Note: the PDK is modified. The flow below ran on ASAP7 with modified .lib files, in which the cells' delays, pin capacitances and power were randomly rescaled. The results are therefore not those of the original ASAP7. The other PDK files (.lef, .gds, wire RC) are unchanged.

## config.mk

```make
export PLATFORM = asap7
export DESIGN_NAME = alu_issue_stage
export DESIGN_NICKNAME = d
export VERILOG_FILES = /design/src/rtl/alu_issue_stage.sv
export SDC_FILE = /design/constraint.sdc
export NUM_CORES = 1
export LEC_CHECK = 0
export ABC_AREA = 1
export BUFFER_PORTS_ARGS = -buffer_cell BUFx2_ASAP7_75t_R
export CORE_ASPECT_RATIO = 0.9
export CORE_MARGIN = 2
export CORE_UTILIZATION = 45
export CORNER = TC
export DETAILED_ROUTE_END_ITERATION = 8
export GPL_TIMING_DRIVEN = 0
export PLACE_DENSITY = 0.73
export SLEW_MARGIN = 5
export SYNTH_ARGS = -nofsm -noshare
export SYNTH_HDL_FRONTEND = slang
export SYNTH_SLANG_ARGS = --single-unit
export TC_NLDM_LIB_FILES = /design/modified/asap7sc7p5t_AO_RVT_TT_nldm_211120.lib /design/modified/asap7sc7p5t_INVBUF_RVT_TT_nldm_220122.lib /design/modified/asap7sc7p5t_OA_RVT_TT_nldm_211120.lib /design/modified/asap7sc7p5t_SIMPLE_RVT_TT_nldm_211120.lib /design/modified/asap7sc7p5t_SEQ_RVT_TT_nldm_220123.lib
```

## constraint.sdc

```tcl
# times in ps, capacitances in fF
create_clock -name clk -period 500 [get_ports clk]
set_clock_uncertainty 20 [all_clocks]
set_input_delay 0 -clock clk [delete_from_list [all_inputs] [get_ports clk]]
set_output_delay 0 -clock clk [all_outputs]
set_load 1 [all_outputs]
```

## src/rtl/alu_issue_stage.sv

```systemverilog
// rtl/alu_issue_stage.sv - queues ALU requests, holds operands stable for SETTLE edges, captures the result
module alu_issue_stage #(
  parameter int DEPTH  = 4,
  parameter int SETTLE = 4
) (
  input  logic        clk,
  input  logic        rst_n,
  input  logic        in_valid,
  output logic        in_ready,
  input  logic [31:0] in_a,
  input  logic [31:0] in_b,
  input  logic [2:0]  in_cmd,
  output logic [31:0] alu_a,
  output logic [31:0] alu_b,
  output logic [2:0]  alu_cmd,
  input  logic [31:0] alu_result,
  input  logic        alu_carryout,
  input  logic        alu_zero,
  input  logic        alu_overflow,
  output logic        out_valid,
  input  logic        out_ready,
  output logic [31:0] out_result,
  output logic        out_carryout,
  output logic        out_zero,
  output logic        out_overflow,
  output logic [2:0]  out_cmd,
  output logic        busy
);

  localparam int AW = $clog2(DEPTH);
  localparam int CW = $clog2(SETTLE + 1);

  typedef enum logic [1:0] {S_IDLE, S_SETTLE, S_HOLD} state_t;

  state_t          state;
  logic [CW-1:0]   cnt;
  logic [66:0]     mem [DEPTH];
  logic [AW-1:0]   wr_ptr;
  logic [AW-1:0]   rd_ptr;
  logic [AW:0]     count;
  logic            push;
  logic            pop;
  logic [66:0]     head;

  assign in_ready = (count < (AW+1)'(DEPTH));
  assign push     = in_valid && in_ready;
  // Pop uses the registered count, so a same-edge push can never be bypassed.
  assign pop      = (state == S_IDLE) && (count != '0);
  assign head     = mem[rd_ptr];
  assign busy     = (state != S_IDLE) || (count != '0);

  always_ff @(posedge clk) begin
    if (push) mem[wr_ptr] <= {in_a, in_b, in_cmd};
  end

  always_ff @(posedge clk or negedge rst_n) begin
    if (!rst_n) begin
      wr_ptr <= '0;
      rd_ptr <= '0;
      count  <= '0;
    end else begin
      if (push) wr_ptr <= wr_ptr + AW'(1);
      if (pop)  rd_ptr <= rd_ptr + AW'(1);
      case ({push, pop})
        2'b10:   count <= count + (AW+1)'(1);
        2'b01:   count <= count - (AW+1)'(1);
        default: count <= count;
      endcase
    end
  end

  always_ff @(posedge clk or negedge rst_n) begin
    if (!rst_n) begin
      state        <= S_IDLE;
      cnt          <= '0;
      alu_a        <= '0;
      alu_b        <= '0;
      alu_cmd      <= '0;
      out_valid    <= 1'b0;
      out_result   <= '0;
      out_carryout <= 1'b0;
      out_zero     <= 1'b0;
      out_overflow <= 1'b0;
      out_cmd      <= '0;
    end else begin
      case (state)
        S_IDLE: begin
          if (pop) begin
            {alu_a, alu_b, alu_cmd} <= head;
            cnt   <= CW'(SETTLE);
            state <= S_SETTLE;
          end
        end
        S_SETTLE: begin
          cnt <= cnt - CW'(1);
          // Capture on the last settling edge; operands stay put until the next pop.
          if (cnt == CW'(1)) begin
            out_result   <= alu_result;
            out_carryout <= alu_carryout;
            out_zero     <= alu_zero;
            out_overflow <= alu_overflow;
            out_cmd      <= alu_cmd;
            out_valid    <= 1'b1;
            state        <= S_HOLD;
          end
        end
        S_HOLD: begin
          if (out_ready) begin
            out_valid <= 1'b0;
            state     <= S_IDLE;
          end
        end
        default: state <= S_IDLE;
      endcase
    end
  end

endmodule

```

## asap7_excerpts/config.mk

```make
# Some lines of asap7/config.mk
# The design's config.mk overrides what is set with ?=.
export DONT_USE_CELLS          = *x1p*_ASAP7* *xp*_ASAP7*
export DONT_USE_CELLS          += SDF* ICG*
export PLACE_DENSITY ?= 0.60
export MIN_ROUTING_LAYER       ?= M2
export MIN_CLK_ROUTING_LAYER   ?= M4
export MAX_ROUTING_LAYER       ?= M7
```

## asap7_excerpts/tech.lef

```lef
# Some lines of asap7/lef/asap7_tech_1x_201209.lef
LAYER M1
  TYPE ROUTING ;
  DIRECTION VERTICAL ;
  PITCH 0.036 ;
  WIDTH 0.018 ;
END M1
LAYER M2
  TYPE ROUTING ;
  DIRECTION HORIZONTAL ;
  WIDTH 0.018 ;
  PITCH 0.045 0.036 ;
END M2
LAYER M3
  TYPE ROUTING ;
  DIRECTION VERTICAL ;
  PITCH 0.036 ;
  WIDTH 0.018 ;
END M3
LAYER M4
  TYPE ROUTING ;
  DIRECTION HORIZONTAL ;
  PITCH 0.048 ;
  WIDTH 0.024 ;
END M4
LAYER M5
  TYPE ROUTING ;
  DIRECTION VERTICAL ;
  PITCH 0.048 ;
  WIDTH 0.024 ;
END M5
LAYER M6
  TYPE ROUTING ;
  DIRECTION HORIZONTAL ;
  PITCH 0.064 ;
  WIDTH 0.032 ;
END M6
LAYER M7
  TYPE ROUTING ;
  DIRECTION VERTICAL ;
  PITCH 0.064 ;
  WIDTH 0.032 ;
  TYPE ROUTING ;
  DIRECTION VERTICAL ;
END M7
# Some lines of asap7/lef/asap7sc7p5t_28_R_1x_220121a.lef
SITE asap7sc7p5t
  CLASS CORE ;
  SIZE 0.054 BY 0.270 ;
END asap7sc7p5t
```

## asap7_excerpts/setRC.tcl

```tcl
# Some lines of asap7/setRC.tcl
# Resistance in kohm and capacitance in fF, per um of wire. Final timing uses extracted values instead.
set_layer_rc -layer M2 -resistance 4.62311E-02 -capacitance 1.84542E-01
set_layer_rc -layer M3 -resistance 3.63251E-02 -capacitance 1.53955E-01
set_layer_rc -layer M4 -resistance 2.03083E-02 -capacitance 1.89434E-01
set_layer_rc -layer M5 -resistance 1.93005E-02 -capacitance 1.71593E-01
set_layer_rc -layer M6 -resistance 1.18619E-02 -capacitance 1.76146E-01
set_layer_rc -layer M7 -resistance 1.25311E-02 -capacitance 1.47030E-01
set_wire_rc -signal -resistance 3.23151E-02 -capacitance 1.73323E-01
set_wire_rc -clock -resistance 5.13971E-02 -capacitance 1.44549E-01
```

## asap7_excerpts/modified/cells.lib

```liberty
/* Modified .lib (not the original ASAP7 values) */
/* An excerpt, not the whole library; the values are the modified ones that the flow read. Cells:
   for some kinds of gate, the type with the most total area after synthesis (run 1). Some cells of
   the worst setup path after layout (run 1) are included. Some of that path's arcs have their delay
   table, with only the index points near the path's slews and loads. Of an arc's conditions, only
   those that set its delay on the path are kept. Further tables are examples, with their first few
   index points only. Units and nominal conditions, the same in each file, are given once. Other
   cells, attributes and tables are omitted. */
/* /design/modified/asap7sc7p5t_AO_RVT_TT_nldm_211120.lib (modified) */
library (asap7sc7p5t_AO_RVT_TT_nldm_211120) {
  delay_model : table_lookup;
  capacitive_load_unit (1,ff);
  leakage_power_unit : "1pW";
  time_unit : "1ps";
  voltage_unit : "1V";
  nom_voltage : 0.7;
  lu_table_template (delay_template_7x7_x1) {
    variable_1 : input_net_transition;
    variable_2 : total_output_net_capacitance;
  }
  power_lut_template (power_template_7x7_x1) {
    variable_1 : input_transition_time;
    variable_2 : total_output_net_capacitance;
  }
  cell (AOI21x1_ASAP7_75t_R) {
    area : 0.11664;
    leakage_power () {
      value : 173.934;
    }
    pin (Y) {
      direction : output;
      function : "(!A1 * !B) + (!A2 * !B)";
      max_capacitance : 23.04;
      timing () {
        related_pin : "B";
        timing_sense : negative_unate;
        timing_type : combinational;
        when : "(A1 * !A2)";
        cell_rise (delay_template_7x7_x1) {
          index_1 ("10, 20");
          index_2 ("0.72, 1.44");
          values ( \
            "11.4015, 14.2592", \
            "14.4342, 17.3854" \
          );
        }
      }
      internal_power () {
        related_pin : "B";
        when : "(!A1 * !A2)";
        rise_power (power_template_7x7_x1) {
          index_1 ("5, 10, 20");
          index_2 ("0.36, 0.72");
          values ( \
            "0.205462, 0.208659", \
            "0.200809, 0.204785", \
            "0.200597, 0.200547" \
          );
        }
      }
    }
    pin (A1) {
      direction : input;
      capacitance : 1.16815;
    }
    pin (A2) {
      direction : input;
      capacitance : 1.01145;
    }
    pin (B) {
      direction : input;
      capacitance : 1.19109;
    }
  }
}
/* /design/modified/asap7sc7p5t_INVBUF_RVT_TT_nldm_220122.lib (modified) */
library (asap7sc7p5t_INVBUF_RVT_TT_nldm_211120) {
  lu_table_template (delay_template_7x7_x1) {
    variable_1 : input_net_transition;
    variable_2 : total_output_net_capacitance;
  }
  cell (BUFx2_ASAP7_75t_R) {
    area : 0.0729;
    leakage_power () {
      value : 248.295;
    }
    pin (Y) {
      direction : output;
      function : "A";
      max_capacitance : 92.16;
    }
    pin (A) {
      direction : input;
      capacitance : 0.657163;
    }
  }
  cell (BUFx3_ASAP7_75t_R) {
    area : 0.08748;
    pin (Y) {
      direction : output;
      function : "A";
      max_capacitance : 92.16;
      timing () {
        related_pin : "A";
        timing_sense : positive_unate;
        timing_type : combinational;
        cell_rise (delay_template_7x7_x1) {
          index_1 ("10, 20");
          index_2 ("5.76, 11.52, 23.04");
          values ( \
            "29.8895, 39.8243, 59.1798", \
            "33.9709, 43.7991, 63.1617" \
          );
        }
      }
    }
    pin (A) {
      direction : input;
      capacitance : 0.774396;
    }
  }
  cell (INVx1_ASAP7_75t_R) {
    area : 0.04374;
    leakage_power () {
      value : 58.8326;
    }
    pin (Y) {
      direction : output;
      function : "!A";
      max_capacitance : 46.08;
      timing () {
        related_pin : "A";
        timing_sense : negative_unate;
        timing_type : combinational;
        cell_rise (delay_template_7x7_x1) {
          index_1 ("5, 10, 20");
          index_2 ("0.72, 1.44, 2.88");
          values ( \
            "8.01229, 11.4158, 18.0676", \
            "10.0913, 13.4744, 20.083", \
            "13.4481, 17.7116, 24.5509" \
          );
        }
      }
    }
    pin (A) {
      direction : input;
      capacitance : 0.756312;
    }
  }
}
/* /design/modified/asap7sc7p5t_OA_RVT_TT_nldm_211120.lib (modified) */
library (asap7sc7p5t_OA_RVT_TT_nldm_211120) {
  lu_table_template (delay_template_7x7_x1) {
    variable_1 : input_net_transition;
    variable_2 : total_output_net_capacitance;
  }
  cell (OA21x2_ASAP7_75t_R) {
    area : 0.10206;
    leakage_power () {
      value : 213.386;
    }
    pin (Y) {
      direction : output;
      function : "(A1 * B) + (A2 * B)";
      max_capacitance : 92.16;
      timing () {
        related_pin : "A1";
        timing_sense : positive_unate;
        timing_type : combinational;
        cell_rise (delay_template_7x7_x1) {
          index_1 ("5, 10, 20");
          index_2 ("1.44, 2.88, 5.76");
          values ( \
            "28.3971, 33.3621, 41.9797", \
            "30.4447, 35.4063, 44.0132", \
            "34.9013, 39.7876, 48.4097" \
          );
        }
      }
    }
    pin (A1) {
      direction : input;
      capacitance : 0.709996;
    }
    pin (A2) {
      direction : input;
      capacitance : 0.74866;
    }
    pin (B) {
      direction : input;
      capacitance : 0.732997;
    }
  }
}
/* /design/modified/asap7sc7p5t_SIMPLE_RVT_TT_nldm_211120.lib (modified) */
library (asap7sc7p5t_SIMPLE_RVT_TT_nldm_211120) {
  lu_table_template (delay_template_7x7_x1) {
    variable_1 : input_net_transition;
    variable_2 : total_output_net_capacitance;
  }
  power_lut_template (power_template_7x7_x1) {
    variable_1 : input_transition_time;
    variable_2 : total_output_net_capacitance;
  }
  cell (AND3x1_ASAP7_75t_R) {
    area : 0.08748;
    leakage_power () {
      value : 120.912;
    }
    pin (Y) {
      direction : output;
      function : "(A * B * C)";
      max_capacitance : 46.08;
      timing () {
        related_pin : "A";
        timing_sense : positive_unate;
        timing_type : combinational;
        cell_rise (delay_template_7x7_x1) {
          index_1 ("5, 10");
          index_2 ("0.72, 1.44, 2.88");
          values ( \
            "33.0738, 38.7853, 48.5528", \
            "35.0305, 40.8133, 50.4687" \
          );
        }
      }
    }
    pin (A) {
      direction : input;
      capacitance : 0.701808;
    }
    pin (B) {
      direction : input;
      capacitance : 0.658088;
    }
    pin (C) {
      direction : input;
      capacitance : 0.657225;
    }
  }
  cell (NAND2x1_ASAP7_75t_R) {
    area : 0.08748;
    leakage_power () {
      value : 129.554;
    }
    pin (Y) {
      direction : output;
      function : "(!A) + (!B)";
      max_capacitance : 46.08;
    }
    pin (A) {
      direction : input;
      capacitance : 1.25753;
    }
    pin (B) {
      direction : input;
      capacitance : 1.25772;
    }
  }
  cell (NAND2x2_ASAP7_75t_R) {
    area : 0.1458;
    pin (Y) {
      direction : output;
      function : "(!A) + (!B)";
      max_capacitance : 92.16;
      timing () {
        related_pin : "A";
        timing_sense : negative_unate;
        timing_type : combinational;
        cell_rise (delay_template_7x7_x1) {
          index_1 ("80, 160");
          index_2 ("5.76, 11.52, 23.04");
          values ( \
            "45.6002, 60.65, 84.9962", \
            "62.8099, 83.7514, 115.331" \
          );
        }
      }
    }
    pin (A) {
      direction : input;
      capacitance : 2.441;
    }
    pin (B) {
      direction : input;
      capacitance : 2.59019;
    }
  }
  cell (NOR2x1_ASAP7_75t_R) {
    area : 0.08748;
    leakage_power () {
      value : 155.919;
    }
    pin (Y) {
      direction : output;
      function : "(!A * !B)";
      max_capacitance : 46.08;
      timing () {
        related_pin : "B";
        timing_sense : negative_unate;
        timing_type : combinational;
        cell_fall (delay_template_7x7_x1) {
          index_1 ("80, 160, 320");
          index_2 ("0.72, 1.44, 2.88");
          values ( \
            "23.8223, 30.6334, 41.4232", \
            "31.8307, 41.1247, 55.8042", \
            "42.9115, 55.5595, 75.1487" \
          );
        }
      }
      internal_power () {
        related_pin : "B";
        rise_power (power_template_7x7_x1) {
          index_1 ("5, 10, 20");
          index_2 ("0.72, 1.44");
          values ( \
            "0.114041, 0.116276", \
            "0.110425, 0.113864", \
            "0.107942, 0.109775" \
          );
        }
      }
    }
    pin (A) {
      direction : input;
      capacitance : 1.00136;
    }
    pin (B) {
      direction : input;
      capacitance : 1.01718;
    }
  }
  cell (OR3x1_ASAP7_75t_R) {
    area : 0.08748;
    leakage_power () {
      value : 203.5;
    }
    pin (Y) {
      direction : output;
      function : "(A) + (B) + (C)";
      max_capacitance : 46.08;
      timing () {
        related_pin : "A";
        timing_sense : positive_unate;
        timing_type : combinational;
        cell_rise (delay_template_7x7_x1) {
          index_1 ("80, 160");
          index_2 ("0.72, 1.44");
          values ( \
            "32.6395, 36.5573", \
            "40.2819, 44.4052" \
          );
        }
      }
    }
    pin (A) {
      direction : input;
      capacitance : 0.857688;
    }
    pin (B) {
      direction : input;
      capacitance : 0.80194;
    }
    pin (C) {
      direction : input;
      capacitance : 0.802355;
    }
  }
  cell (TIEHIx1_ASAP7_75t_R) {
    area : 0.04374;
    leakage_power () {
      value : 1.04343;
    }
    pin (H) {
      direction : output;
      function : "1";
    }
  }
  cell (XOR2x2_ASAP7_75t_R) {
    area : 0.16038;
    leakage_power () {
      value : 514.484;
    }
    pin (Y) {
      direction : output;
      function : "(A * !B) + (!A * B)";
      max_capacitance : 92.16;
      timing () {
        related_pin : "A";
        timing_sense : positive_unate;
        timing_type : combinational;
        when : "!B";
        cell_rise (delay_template_7x7_x1) {
          index_1 ("5, 10");
          index_2 ("1.44, 2.88, 5.76");
          values ( \
            "34.9399, 40.8656, 51.0212", \
            "36.7697, 42.6913, 52.8467" \
          );
        }
      }
    }
    pin (A) {
      direction : input;
      capacitance : 0.966879;
    }
    pin (B) {
      direction : input;
      capacitance : 1.02063;
    }
  }
}
/* /design/modified/asap7sc7p5t_SEQ_RVT_TT_nldm_220123.lib (modified) */
library (asap7sc7p5t_SEQ_RVT_TT_nldm_220123) {
  lu_table_template (delay_template_7x7) {
    variable_1 : input_net_transition;
    variable_2 : total_output_net_capacitance;
  }
  power_lut_template (passive_power_template_7x1) {
    variable_1 : input_transition_time;
  }
  cell (DFFASRHQNx1_ASAP7_75t_R) {
    area : 0.37908;
    pin (QN) {
      direction : output;
      function : "IQN";
      max_capacitance : 46.08;
      timing () {
        related_pin : "CLK";
        timing_sense : non_unate;
        timing_type : rising_edge;
        cell_fall (delay_template_7x7) {
          index_1 ("20, 40, 80");
          index_2 ("5.76, 11.52, 23.04");
          values ( \
            "112.316, 140.64, 191.434", \
            "119.746, 148.09, 198.845", \
            "130.52, 158.869, 209.637" \
          );
        }
      }
    }
    pin (CLK) {
      direction : input;
      capacitance : 0.578624;
    }
    pin (D) {
      direction : input;
      capacitance : 0.702099;
    }
    pin (RESETN) {
      direction : input;
      capacitance : 0.924737;
    }
    pin (SETN) {
      direction : input;
      capacitance : 1.34931;
    }
    ff (IQN,IQNN) {
      clear : "!SETN";
      clocked_on : "CLK";
      next_state : "!D";
      preset : "!RESETN";
    }
  }
  cell (DFFHQNx1_ASAP7_75t_R) {
    area : 0.2916;
    leakage_power () {
      value : 549.071;
    }
    pin (QN) {
      direction : output;
      function : "IQN";
      max_capacitance : 46.08;
    }
    pin (CLK) {
      direction : input;
      capacitance : 0.59342;
      internal_power () {
        when : "(!D * !QN)";
        fall_power (passive_power_template_7x1) {
          index_1 ("5, 10, 20");
          values ( \
            "0.327087, 0.325131, 0.321768" \
          );
        }
      }
    }
    pin (D) {
      direction : input;
      capacitance : 0.698528;
    }
    ff (IQN,IQNN) {
      clocked_on : "CLK";
      next_state : "!D";
    }
  }
}
```

(results with the modified .lib)
==> The excerpt's cells in the synthesized netlist (run 1) <==
{ "synth_cell_usage": {"columns": ["cell_type", "count", "total_area_um2"], "rows": [
  ["DFFHQNx1", 268, 78.149],
  ["DFFASRHQNx1", 118, 44.731],
  ["NOR2x1", 353, 30.880],
  ["AOI21x1", 217, 25.311],
  ["INVx1", 370, 16.184],
  ["NAND2x1", 147, 12.860],
  ["OA21x2", 114, 11.635],
  ["BUFx2", 88, 6.415],
  ["BUFx3", 35, 3.062],
  ["XOR2x2", 5, 0.802],
  ["NAND2x2", 3, 0.437],
  ["OR3x1", 4, 0.350],
  ["AND3x1", 2, 0.175],
  ["TIEHIx1", 1, 0.044],
  ["other types (10)", 308, 31.755],
  ["total", 2033, 262.790]
]} }

==> Worst setup path after layout (run 1), arc by arc <==
With extracted wires. A load is pins plus wire; the timer also models wire resistance, so a delay can differ from the table's value at that load.
{ "layout_path_start": {"kind": "flip-flop to flip-flop", "launch_clock_arrival_ps": 127.1} }
{ "layout_arcs": {"columns": ["cell_type", "arc", "edge_in_out", "input_wire_delay_ps", "input_transition_ps", "output_load_fF", "cell_delay_ps"], "rows": [
  ["DFFASRHQNx1", "CLK->QN", "rise->fall", 0.0, 23.7, 8.18, 125.0],
  ["NAND2x2", "A->Y", "fall->rise", 0.9, 98.7, 12.45, 66.9],
  ["OR3x1", "A->Y", "rise->rise", 4.2, 84.7, 1.04, 34.8],
  ["BUFx3", "A->Y", "rise->rise", 0.1, 17.0, 9.61, 38.4],
  ["BUFx2", "A->Y", "rise->rise", 0.7, 42.9, 13.57, 66.0],
  ["NOR2x1", "B->Y", "rise->fall", 1.1, 84.1, 0.89, 25.8],
  ["BUFx2", "A->Y", "fall->fall", 0.1, 27.3, 1.28, 32.5],
  ["AOI21x1", "B->Y", "fall->rise", 0.1, 11.9, 0.88, 12.6],
  ["BUFx2", "A->Y", "rise->rise", 0.1, 20.0, 0.93, 26.5]
]} }
{ "layout_path_end": {"arrival_ps": 563.2, "t_required_ps": 586.6, "path_slack_ps": 23.4} }

(results with the modified .lib)
==> results of run 1 <==
[cell usage after synthesis, drive strengths merged]
cell	number	area, sq um
INV	370	16.2
NOR2	354	31.0
DFFHQN	268	78.1
AO21	235	20.6
AOI21	217	25.3
NAND2	150	13.3
BUF	130	11.1
DFFASRHQN	118	44.7
OA21	114	11.6
AOI22	57	8.31
XOR2	5	0.802
OR3	4	0.350
AND3	3	0.277
NAND3	3	0.481
OAI21	3	0.350
AO31	1	0.233
TIEHI	1	0.0437
[layout make-up]
class,instances,share of cell area (%)
tie cells,118,1.46
well taps,211,1.74
clock inverters,10,0.239
plain buffers,130,3.13
clock buffers,28,2.03
repair buffers,964,20.2
multi-input cells,1146,31.9
inverters,370,4.58
flip-flops and latches,386,34.8
[sequential cells by signal, indices dropped and copies added (netlist names), 2 cells and up]
register,cells
alu_a,32
alu_b,32
alu_cmd,3
cnt,3
count,3
mem,268
out_cmd,3
out_result,32
rd_ptr,2
state,2
wr_ptr,2
[worst max-delay path, delay by kind of cell, from the launching register on]
kind                   cells  cell delay [ps]
buffers and inverters      4              163
AND/OR/NAND/NOR            3              127
flip-flops                 1              125
AO/OA/AOI/OAI              1               13
[metrics by stage]
| stage | setup WS (ps) | area (sq um) | instances | hold WS (ps) | util (%) |
|---|---|---|---|---|---|
| 2_1_floorplan | 92.7 | 268 | 2150 | -47.7 | - |
| 3_3_place_gp | 52.0 | 290 | 2574 | 7.10 | 50.3 |
| 3_5_place_dp | 46.2 | 291 | 2577 | -16.8 | 50.5 |
| 4_1_cts | 28.8 | 337 | 3139 | -85.4 | 58.6 |
| 5_1_grt | 6.12 | 353 | 3363 | -0.228 | 61.4 |
| 6_report | 23.4 | 353 | 3363 | -2.66 | 61.4 |
[kinds of logic after synthesis]
logic type | Yosys count | share of synthesized area, %
compound gates | 627 | 25.3
other cells | 1 | 0.0166
buf+inv | 500 | 10.4
flops | 386 | 46.8
simple gates | 514 | 17.3
xor+xnor | 5 | 0.305
[power breakdown]
part,leakage (nW),internal [mW],switching (mW)
Sequential,198,0.950,0.257
Combinational,305,0.848,1.56
Clock,21.2,0.225,0.385
Total,525,2.02,2.21
[worst min path at each step]
stage | end | slack (ps) | cells after the start
final | out_result[0] | -3 | 9
after global routing | out_result[0] | -0.2 | 9
after CTS | count[2] | -85 | 5
after detailed placement | alu_b[27] | -17 | 1
after global placement | out_result[17] | 7 | 3
after floorplan | alu_a[0] | -48 | 0
[routing by layer]
layer	vias to the layer above	share of wire, %	global-route usage (%)
M2	11600	38	22.6
M7	-	0	0
M4	139	9.8	1.81
M1	8396	-	-
M3	1329	50	20.4
M6	0	0	0
M5	2	2.2	1.56
==> run summary, run 1 <==
status: finished with violations
failing checks: negative hold slack
GRT overflow: 0
Slowest Stage Delay on Critical Path: 125 ps
dpl hpwl: 4.42 mm
hold slack final: -2.66 ps
largest net degree at the start of global routing: 40
root buf cell: BUFx8
total clock buffers created by CTS: 21
Hold Crit Start: alu_result[0]
H-tree depth: 1
via count: 21,500
Remaining DRCs: 0
number of DRC markers in iteration 0: 365
measured slew at the worst slew-check pin: 188 ps
relative slew slack: 41.3%
CTS sink cnt: 386
r2r setup slk: 23 ps
min-delay worst type: in -> reg
worst skew pair latency: 129 ps
commonest non-fill, non-tap cell in the layout: BUFx2
Netlist cell types: 24
row count: 84
worst flop-to-flop path startpoint: count[2]
startpoint types: register
#FFs+latches synth: 386
crit path max-delay cell type: DFFASRHQNx1
n_diodes: 0
clk buf depth: 3
kind of end point of the critical path: register
Filler cells: 2,757
Worst setup startpoint: count[2]
CP cell instances: NAND2x2 > OR3x1 > BUFx3 > BUFx2 > NOR2x1 > BUFx2 > AOI21x1 > BUFx2
setup bufs post-CTS: 0
period utilization: 95.3%
most frequent cells in the layout: BUFx2, INVx1, NOR2x1
PwrDens: 12,000 nW/um^2
CTS tree: done
Leak: 525 nW
multi-input logic area: 113 sq um
via/cell ratio: 6.40
Max VDD drop: 4.71 mV
Crit Path Max Fanout: 10
Worst Path Required: 587 ps
final hold violations: 1
most used cell, CP: BUFx2
WL per Instance: 2.06 um
first-pass GRT wire length: 9.99 mm
vias in the first global route: 19,100
post-detailed-route count of antenna-violating nets: 0
Synthesis Warnings: 1
Worst Path Arrival: 563 ps
Die Span Y: 26.9 um
# Max-Cap Violations: 0
sequential-to-total area share from yosys stat: 46.8%
synthesized cell area: 263 sq um
Post-CTS Resized: 0
final WL: 6.91 mm
Storage cell area: 123 sq um
1st-pass router iterations: 4
IO Port Bufs: 213
final worst path period need: 477 ps
gpl congestion: 0.566
routed length on M2: 2.60 mm
CORE AREA: 576 sq um
RSZ-0062 raised after global routing: no
Reg-to-Reg End: mem[0][39]
Routed M4 length: 679 um
R2R depth: 8
clk slew on worst S/H paths: 28 ps
gr usage total: 9.60%
Post-Syn Area per Cell: 0.129 sq um
Nets: 3,243
Slew Viols, Final: 0
maximum clock rate: 2100 MHz
final setup vio count: 0
CTS Hold Bufs: 524
Area Growth Syn to Fin: 34.5%
Tot Pwr: 4.23 mW
Setup Crit Path Kind: reg -> reg
WL M3: 3.48 mm
Initial Utilization: 45.7%
I/O pins: 214
Die X: 29.5 um
layout cell share with drive strength beyond 1: 39.9%
TNS Setup: 0 ps
Gate Count Post-Synth: 2,033
die area: 794 sq um
Critical path destination: mem[0][39]
Note: power is estimated with default switching activity, not from simulation.
==> run 2, diff against run 1 <==
--- a/config.mk
+++ b/config.mk
@@ -13,7 +13,7 @@
 export CORNER = TC
 export DETAILED_ROUTE_END_ITERATION = 8
 export GPL_TIMING_DRIVEN = 0
-export PLACE_DENSITY = 0.73
+export PLACE_DENSITY = 0.61
 export SLEW_MARGIN = 5
 export SYNTH_ARGS = -nofsm -noshare
 export SYNTH_HDL_FRONTEND = slang
(results with the modified .lib)
==> run summary, run 2 (synthesis results as in run 1) <==
status: finished clean
largest reg by FF count: mem
final WL: 6.83 mm (-1.3%)
root buf cell: BUFx8
kind of end point of the critical path: register
R2R depth: 8 (unchanged)
post-detailed-route count of antenna-violating nets: 0 (unchanged)
PwrDens: 12,000 nW/um^2 (+0.63%)
Die Span Y: 26.9 um (unchanged)
Crit Path Max Fanout: 10 (unchanged)
Leak: 525 nW (about the same)
gpl congestion: 0.552 (-2.4%)
grt M3 use: 20.1% (-0.28 points)
crit path max-delay cell type: DFFASRHQNx1
RSZ-0062 raised after global routing: no
setup bufs post-CTS: 0 (unchanged)
Largest delay share family, worst path: buffers and inverters
flip-flop count of the largest register after layout: 268 (unchanged)
multi-input logic area: 113 sq um (unchanged)
WL per Instance: 2.05 um (-0.52%)
Remaining DRCs: 0 (unchanged)
first-pass GRT wire length: 10.1 mm (+1.0%)
min-delay worst type: in -> reg
Hold Crit Start: in_b[3]
CTS tree: done
Nets: 3,219 (-0.74%)
Filler cells: 3,098 (+12%)
Clk network pwr share: 15.2% (+0.8 points)
CP cell instances: NAND2x2 > OR3x1 > BUFx3 > BUFx2 > NOR2x1 > BUFx2 > AOI21x1 > BUFx2
CORE AREA: 576 sq um (unchanged)
P_int: 2.06 mW (+1.9%)
Crit path buffers/inverters: 4 (unchanged)
Comb power frac: 56.5% (-0.5 points)
1st-pass router iterations: 4 (unchanged)
worst hold stages: 8 (-1)
maximum clock rate: 2090 MHz (-0.55%)
row count: 84 (unchanged)
most frequent cells in the layout: BUFx2, INVx1, NOR2x1
vias in the first global route: 19,000 (-0.67%)
CTS sink cnt: 386 (unchanged)
dpl cells: 2,576 (-0.039%)
CTS Hold Bufs: 525 (+0.19%)
Worst Path Required: 589 ps (+3 ps)
Setup Crit Path Kind: reg -> reg
switching part of the total: 51.4% (-0.72 points)
dpl hpwl: 4.40 mm (-0.38%)
M4 usage: 1.85% (+0.039 points)
relative slew slack: 59.7% (+18 points)
M2 usage: 23.7% (+1.1 points)
largest net degree at the start of global routing: 44 (+10%)
worst skew pair latency: 125 ps (-4 ps)
measured slew at the worst slew-check pin: 129 ps (-58.8 ps)
Storage cell area: 123 sq um (unchanged)
via/cell ratio: 6.25 (-2.2%)
GRT overflow: 0 (unchanged)
via count: 20,900 (-2.9%)
n_diodes: 0 (unchanged)
startpoint types: register
P_sw: 2.18 mW (-1.0%)
GR peak layer: M2
final hold violations: 0 (-1)
Slowest Stage Delay on Critical Path: 126 ps (about the same)
clk slew on worst S/H paths: 25 ps (-3 ps)
number of DRC markers in iteration 0: 341 (-6.6%)
Max VDD drop: 3.97 mV (-16%)
final worst path period need: 479 ps (+2.63 ps)
commonest non-fill, non-tap cell in the layout: BUFx2
r2r setup slk: 21 ps (-3 ps)
Area Growth Syn to Fin: 34.1%
Hold EP: mem[1][6]
gr usage total: 9.74% (+0.15 points)
clk buf depth: 3 (unchanged)
die area: 794 sq um (unchanged)
worst flop-to-flop path startpoint: count[2]
total clock buffers created by CTS: 21 (unchanged)
period utilization: 95.8% (+0.53 points)
# Max-Cap Violations: 0 (unchanged)
final setup vio count: 0 (unchanged)
H-tree depth: 1 (unchanged)
most used cell, CP: BUFx2
final cell count without fillers: 3,338 (-0.74%)
Reg-to-Reg End: mem[0][50]
layout cell share with drive strength beyond 1: 39.4% (-0.48 points)
Initial Utilization: 45.7% (unchanged)
Die X: 29.5 um (unchanged)
sequential power share: 28.3% (-0.2 points)
Worst Path Arrival: 569 ps (+5 ps)
I/O pins: 214 (unchanged)
TNS Setup: 0 ps (unchanged)
Slew Viols, Final: 0 (unchanged)
IO Port Bufs: 213 (unchanged)
[run 2: layout make-up]
class                      instances  area share (%)
buffer                           130            3.14
clock inverter                     4          0.0910
multi-input combinational       1146            32.0
timing repair buffer             940            19.7
clock buffer                      33            2.43
sequential                       386            34.9
tap                              211            1.75
tie                              118            1.46
inverter                         370            4.59
[run 2: worst max path at each step]
stage,start,endpoint,slack (ps),cells past startpoint
6_report,count[2],mem[0][50],21,8
5_1_grt,count[2],mem[0][58],3,8
4_1_cts,count[2],mem[0][66],25,8
3_5_place_dp,count[2],mem[1][20],40,6
3_3_place_gp,count[2],mem[1][20],43,6
2_1_floorplan,count[2],mem[1][15],93,6
[run 2: worst min-delay path, stage by stage]
cell and delay (ps):
BUFx2 19, BUFx2 22, BUFx2 23, BUFx2 22
BUFx2 25, INVx1 19, NOR2x1 18, AO21x1 19
[run 2: layer usage]
| metal | wire length [um] | share of wire [%] |
|---|---|---|
| M7 | 0 | 0 |
| M6 | 0 | 0 |
| M5 | 171 | 2.5 |
| M4 | 498 | 7.3 |
| M3 | 3320 | 49 |
| M2 | 2830 | 41 |
[run 2: per-stage QoR]
stage                     setup slack, ps  util, %  area (sq um)  hold slack (ps)  power, mW
after global routing                 2.87     61.2           352            -1.61       4.44
after CTS                            25.1     58.7           338            -83.2       4.22
final                                20.8     61.2           352             1.19       4.24
after detailed placement             40.0     50.5           291            -17.6       3.42
after global placement               42.8     50.3           290             6.72       3.40
after floorplan                      92.7        -           268            -47.7       2.98
[run 2: power groups by stage]
stage / registers [mW] / logic (mW) / clock network [mW]
after floorplan: 1.20 / 1.78 / 0
after global placement: 1.22 / 2.18 / 0
after detailed placement: 1.22 / 2.20 / 0
after CTS: 1.20 / 2.37 / 0.652
after global routing: 1.22 / 2.54 / 0.676
final: 1.20 / 2.40 / 0.645
==> run 3, diff against run 2 <==
--- a/config.mk
+++ b/config.mk
@@ -5,7 +5,6 @@
 export SDC_FILE = /design/constraint.sdc
 export NUM_CORES = 1
 export LEC_CHECK = 0
-export ABC_AREA = 1
 export BUFFER_PORTS_ARGS = -buffer_cell BUFx2_ASAP7_75t_R
 export CORE_ASPECT_RATIO = 0.9
 export CORE_MARGIN = 2
@@ -13,7 +12,7 @@
 export CORNER = TC
 export DETAILED_ROUTE_END_ITERATION = 8
 export GPL_TIMING_DRIVEN = 0
-export PLACE_DENSITY = 0.61
+export PLACE_DENSITY = 0.62
 export SLEW_MARGIN = 5
 export SYNTH_ARGS = -nofsm -noshare
 export SYNTH_HDL_FRONTEND = slang
(results with the modified .lib)
==> run summary, run 3 <==
relative slew slack: 59.6% (about the same)
Slowest Stage Delay on Critical Path: 128 ps (+2 ps)
Initial Utilization: 45.8% (+0.11 points)
r2r setup slk: 24 ps (+3 ps)
Die X: 28.6 um (-2.8%)
Hold EP: mem[3][44]
Synth top area share: 31.8% (+2.0 points)
Comb power frac: 49.8% (-6.7 points)
CTS tree: done
Die Span Y: 26.2 um (-2.8%)
via/cell ratio: 6.57 (+5.1%)
Synth area leaders: DFFHQNx1, DFFASRHQNx1, NAND2x1
IO Port Bufs: 213 (unchanged)
Synthesis Warnings: 1 (unchanged)
dpl hpwl: 4.06 mm (-7.7%)
Largest delay share family, worst path: buffers and inverters
sequential-to-total area share from yosys stat: 50.0% (+3.2 points)
Crit Path Max Fanout: 10 (unchanged)
cell taking the most area after synthesis: DFFHQNx1
final setup vio count: 0 (unchanged)
Area Growth Syn to Fin: 35.0%
Nets: 2,986 (-7.2%)
Worst Path Arrival: 573 ps (+4 ps)
startpoint types: register
most frequent cells after synthesis: NAND2x1, DFFHQNx1, INVx1
sequential power share: 33.6% (+5.3 points)
largest family of logic cells by synthesized area: compound AO/OA/AOI/OAI gates
Worst Path Required: 597 ps (+8 ps)
fin area: 332 sq um (-5.8%)
CTS Hold Bufs: 472 (-10%)
vias in the first global route: 17,700 (-6.8%)
n_diodes: 0 (unchanged)
gpl congestion: 0.571 (+3.5%)
Leak: 512 nW (-2.5%)
P_sw: 1.76 mW (-20%)
largest net degree at the start of global routing: 45 (+2.3%)
Gate Count Post-Synth: 1,824 (-10%)
total clock buffers created by CTS: 20 (-4.8%)
number of DRC markers in iteration 0: 396 (+16%)
Post-Syn Area per Cell: 0.135 sq um (+4.3%)
Clk network pwr share: 16.5% (+1.3 points)
switching part of the total: 46.8% (-4.6 points)
Reg-to-Reg End: alu_a[11]
RSZ-0062 raised after global routing: no
hold slack final: 0.468 ps (-0.720 ps)
flip-flop count of the largest register after layout: 268 (unchanged)
most numerous cell in the Yosys netlist: NAND2x1
xor/xnor share of the synthesized area: 0.326% (+0.021 points)
commonest non-fill, non-tap cell in the layout: BUFx2
final WL: 6.45 mm (-5.5%)
1st-pass router iterations: 4 (unchanged)
most frequent cells in the layout: BUFx2, NAND2x1, DFFHQNx1
layout cell share with drive strength beyond 1: 50.6% (+11 points)
Setup Crit Path Kind: reg -> reg
worst skew pair latency: 129 ps (+3 ps)
Remaining DRCs: 0 (unchanged)
period utilization: 95.2% (-0.64 points)
Post-DP Area: 272 sq um (-6.3%)
clk slew on worst S/H paths: 34 ps (+9 ps)
measured slew at the worst slew-check pin: 129 ps (+0.142 ps)
crit path max-delay cell type: DFFASRHQNx1
maximum clock rate: 2100 MHz (+0.68%)
final worst path period need: 476 ps (-3.22 ps)
# Max-Cap Violations: 0 (unchanged)
root buf cell: BUFx8
PwrDens: 11,300 nW/um^2 (-6.2%)
row count: 81 (-3.6%)
first-pass GRT wire length: 9.45 mm (-6.4%)
die area: 750 sq um (-5.5%)
Max VDD drop: 4.01 mV (+0.96%)
setup bufs post-CTS: 0 (unchanged)
Compound-Gate Fraction of Synth Area: 21.5% (-3.8 points)
WL per Instance: 2.11 um (+3.3%)
utilization after layout: 61.8% (+0.56 points)
gr usage total: 9.66% (-0.079 points)
kind of end point of the critical path: register
Crit path buffers/inverters: 3 (-1)
status: finished clean
Netlist cell types: 27 (+13%)
#FFs+latches synth: 386 (unchanged)
synthesized cell area: 246 sq um (-6.4%)
async set-reset flop share out of synthesis: 30.6% (unchanged)
post-detailed-route count of antenna-violating nets: 0 (unchanged)
Main synth FF type: DFFHQNx1
TNS Setup: 0 ps (unchanged)
most used cell, CP: BUFx2
adder-cell share of the synthesized area: 0% (unchanged)
clk buf depth: 3 (unchanged)
Hold Crit Start: in_a[9]
worst hold stages: 7 (-1)
H-tree depth: 1 (unchanged)
Slew Viols, Final: 0 (unchanged)
Simple-Gate Fraction of Synth Area: 19.2% (+2.0 points)
final hold violations: 0 (unchanged)
R2R depth: 6 (-2)
via count: 20,100 (-3.8%)
CTS sink cnt: 386 (unchanged)
CORE AREA: 537 sq um (-6.6%)
P_int: 1.99 mW (-3.2%)
largest reg by FF count: mem
worst flop-to-flop path startpoint: rd_ptr[0]
CP cell instances: INVx1 > BUFx2 > BUFx2 > OA211x2 > OR3x1 > OA21x2
min-delay worst type: in -> reg
GRT overflow: 0 (unchanged)
cell count along the critical path: 6 (-2)
I/O pins: 214 (unchanged)
run 3: power by group through the flow:
| stage | Clock [mW] | Sequential, mW | Combinational, mW |
|---|---|---|---|
| 6_report | 0.621 | 1.26 | 1.87 |
| 5_1_grt | 0.653 | 1.29 | 1.97 |
| 4_1_cts | 0.629 | 1.26 | 1.83 |
| 3_5_place_dp | 0 | 1.28 | 1.68 |
| 3_3_place_gp | 0 | 1.28 | 1.66 |
| 2_1_floorplan | 0 | 1.25 | 1.36 |
run 3: layer usage:
layer	wire (um)	vias to the layer above	global-route usage, %	part of all wire, %
M1	-	7843	-	-
M2	2510	10900	22.9	39
M3	3170	1165	19.9	49
M4	564	195	2.20	8.7
M5	211	0	1.99	3.3
M6	0	0	0	0
M7	0	-	0	0
run 3: worst max-delay path by stage:
stage	startpoint	endpoint	slack, ps
after global placement	rd_ptr[0]	alu_a[12]	40
after detailed placement	rd_ptr[0]	alu_a[12]	35
after global routing	rd_ptr[0]	alu_a[11]	11
after floorplan	count[2]	alu_a[20]	121
after CTS	rd_ptr[0]	alu_a[11]	28
final	rd_ptr[0]	alu_a[11]	24
run 3: stage by stage:
stage | setup WS [ps] | instances | power [mW]
6_report | 24.0 | 3056 | 3.75
5_1_grt | 10.9 | 3056 | 3.91
3_3_place_gp | 40.0 | 2316 | 2.94
2_1_floorplan | 121 | 1941 | 2.61
3_5_place_dp | 34.9 | 2318 | 2.96
4_1_cts | 27.9 | 2826 | 3.71
run 3: worst reg2reg max path, stage by stage (launching register included):
cell and delay (ps):
DFFASRHQNx1 128, INVx1 53, BUFx2 64, BUFx2 59, OA211x2 68, OR3x1 45
OA21x2 32
run 3: kinds of logic after synthesis:
kind of cell              after synthesis
AOI/OAI and AO/OA                     518
DFF                                   386
other                                   1
xor gates and xnor gates                5
and+or+nand+nor                       536
buffers and inverters                 378
run 3: final cells by class:
cell class                 count  area, sq um
clock buffer                  32         8.15
fill                        2842          205
sequential                   386          123
multi-input combinational   1059          101
tie                          118         5.16
buffer                       128         11.1
inverter                     250         10.9
tap                          162         4.72
timing repair buffer         917         67.9
clock inverter                 4        0.292
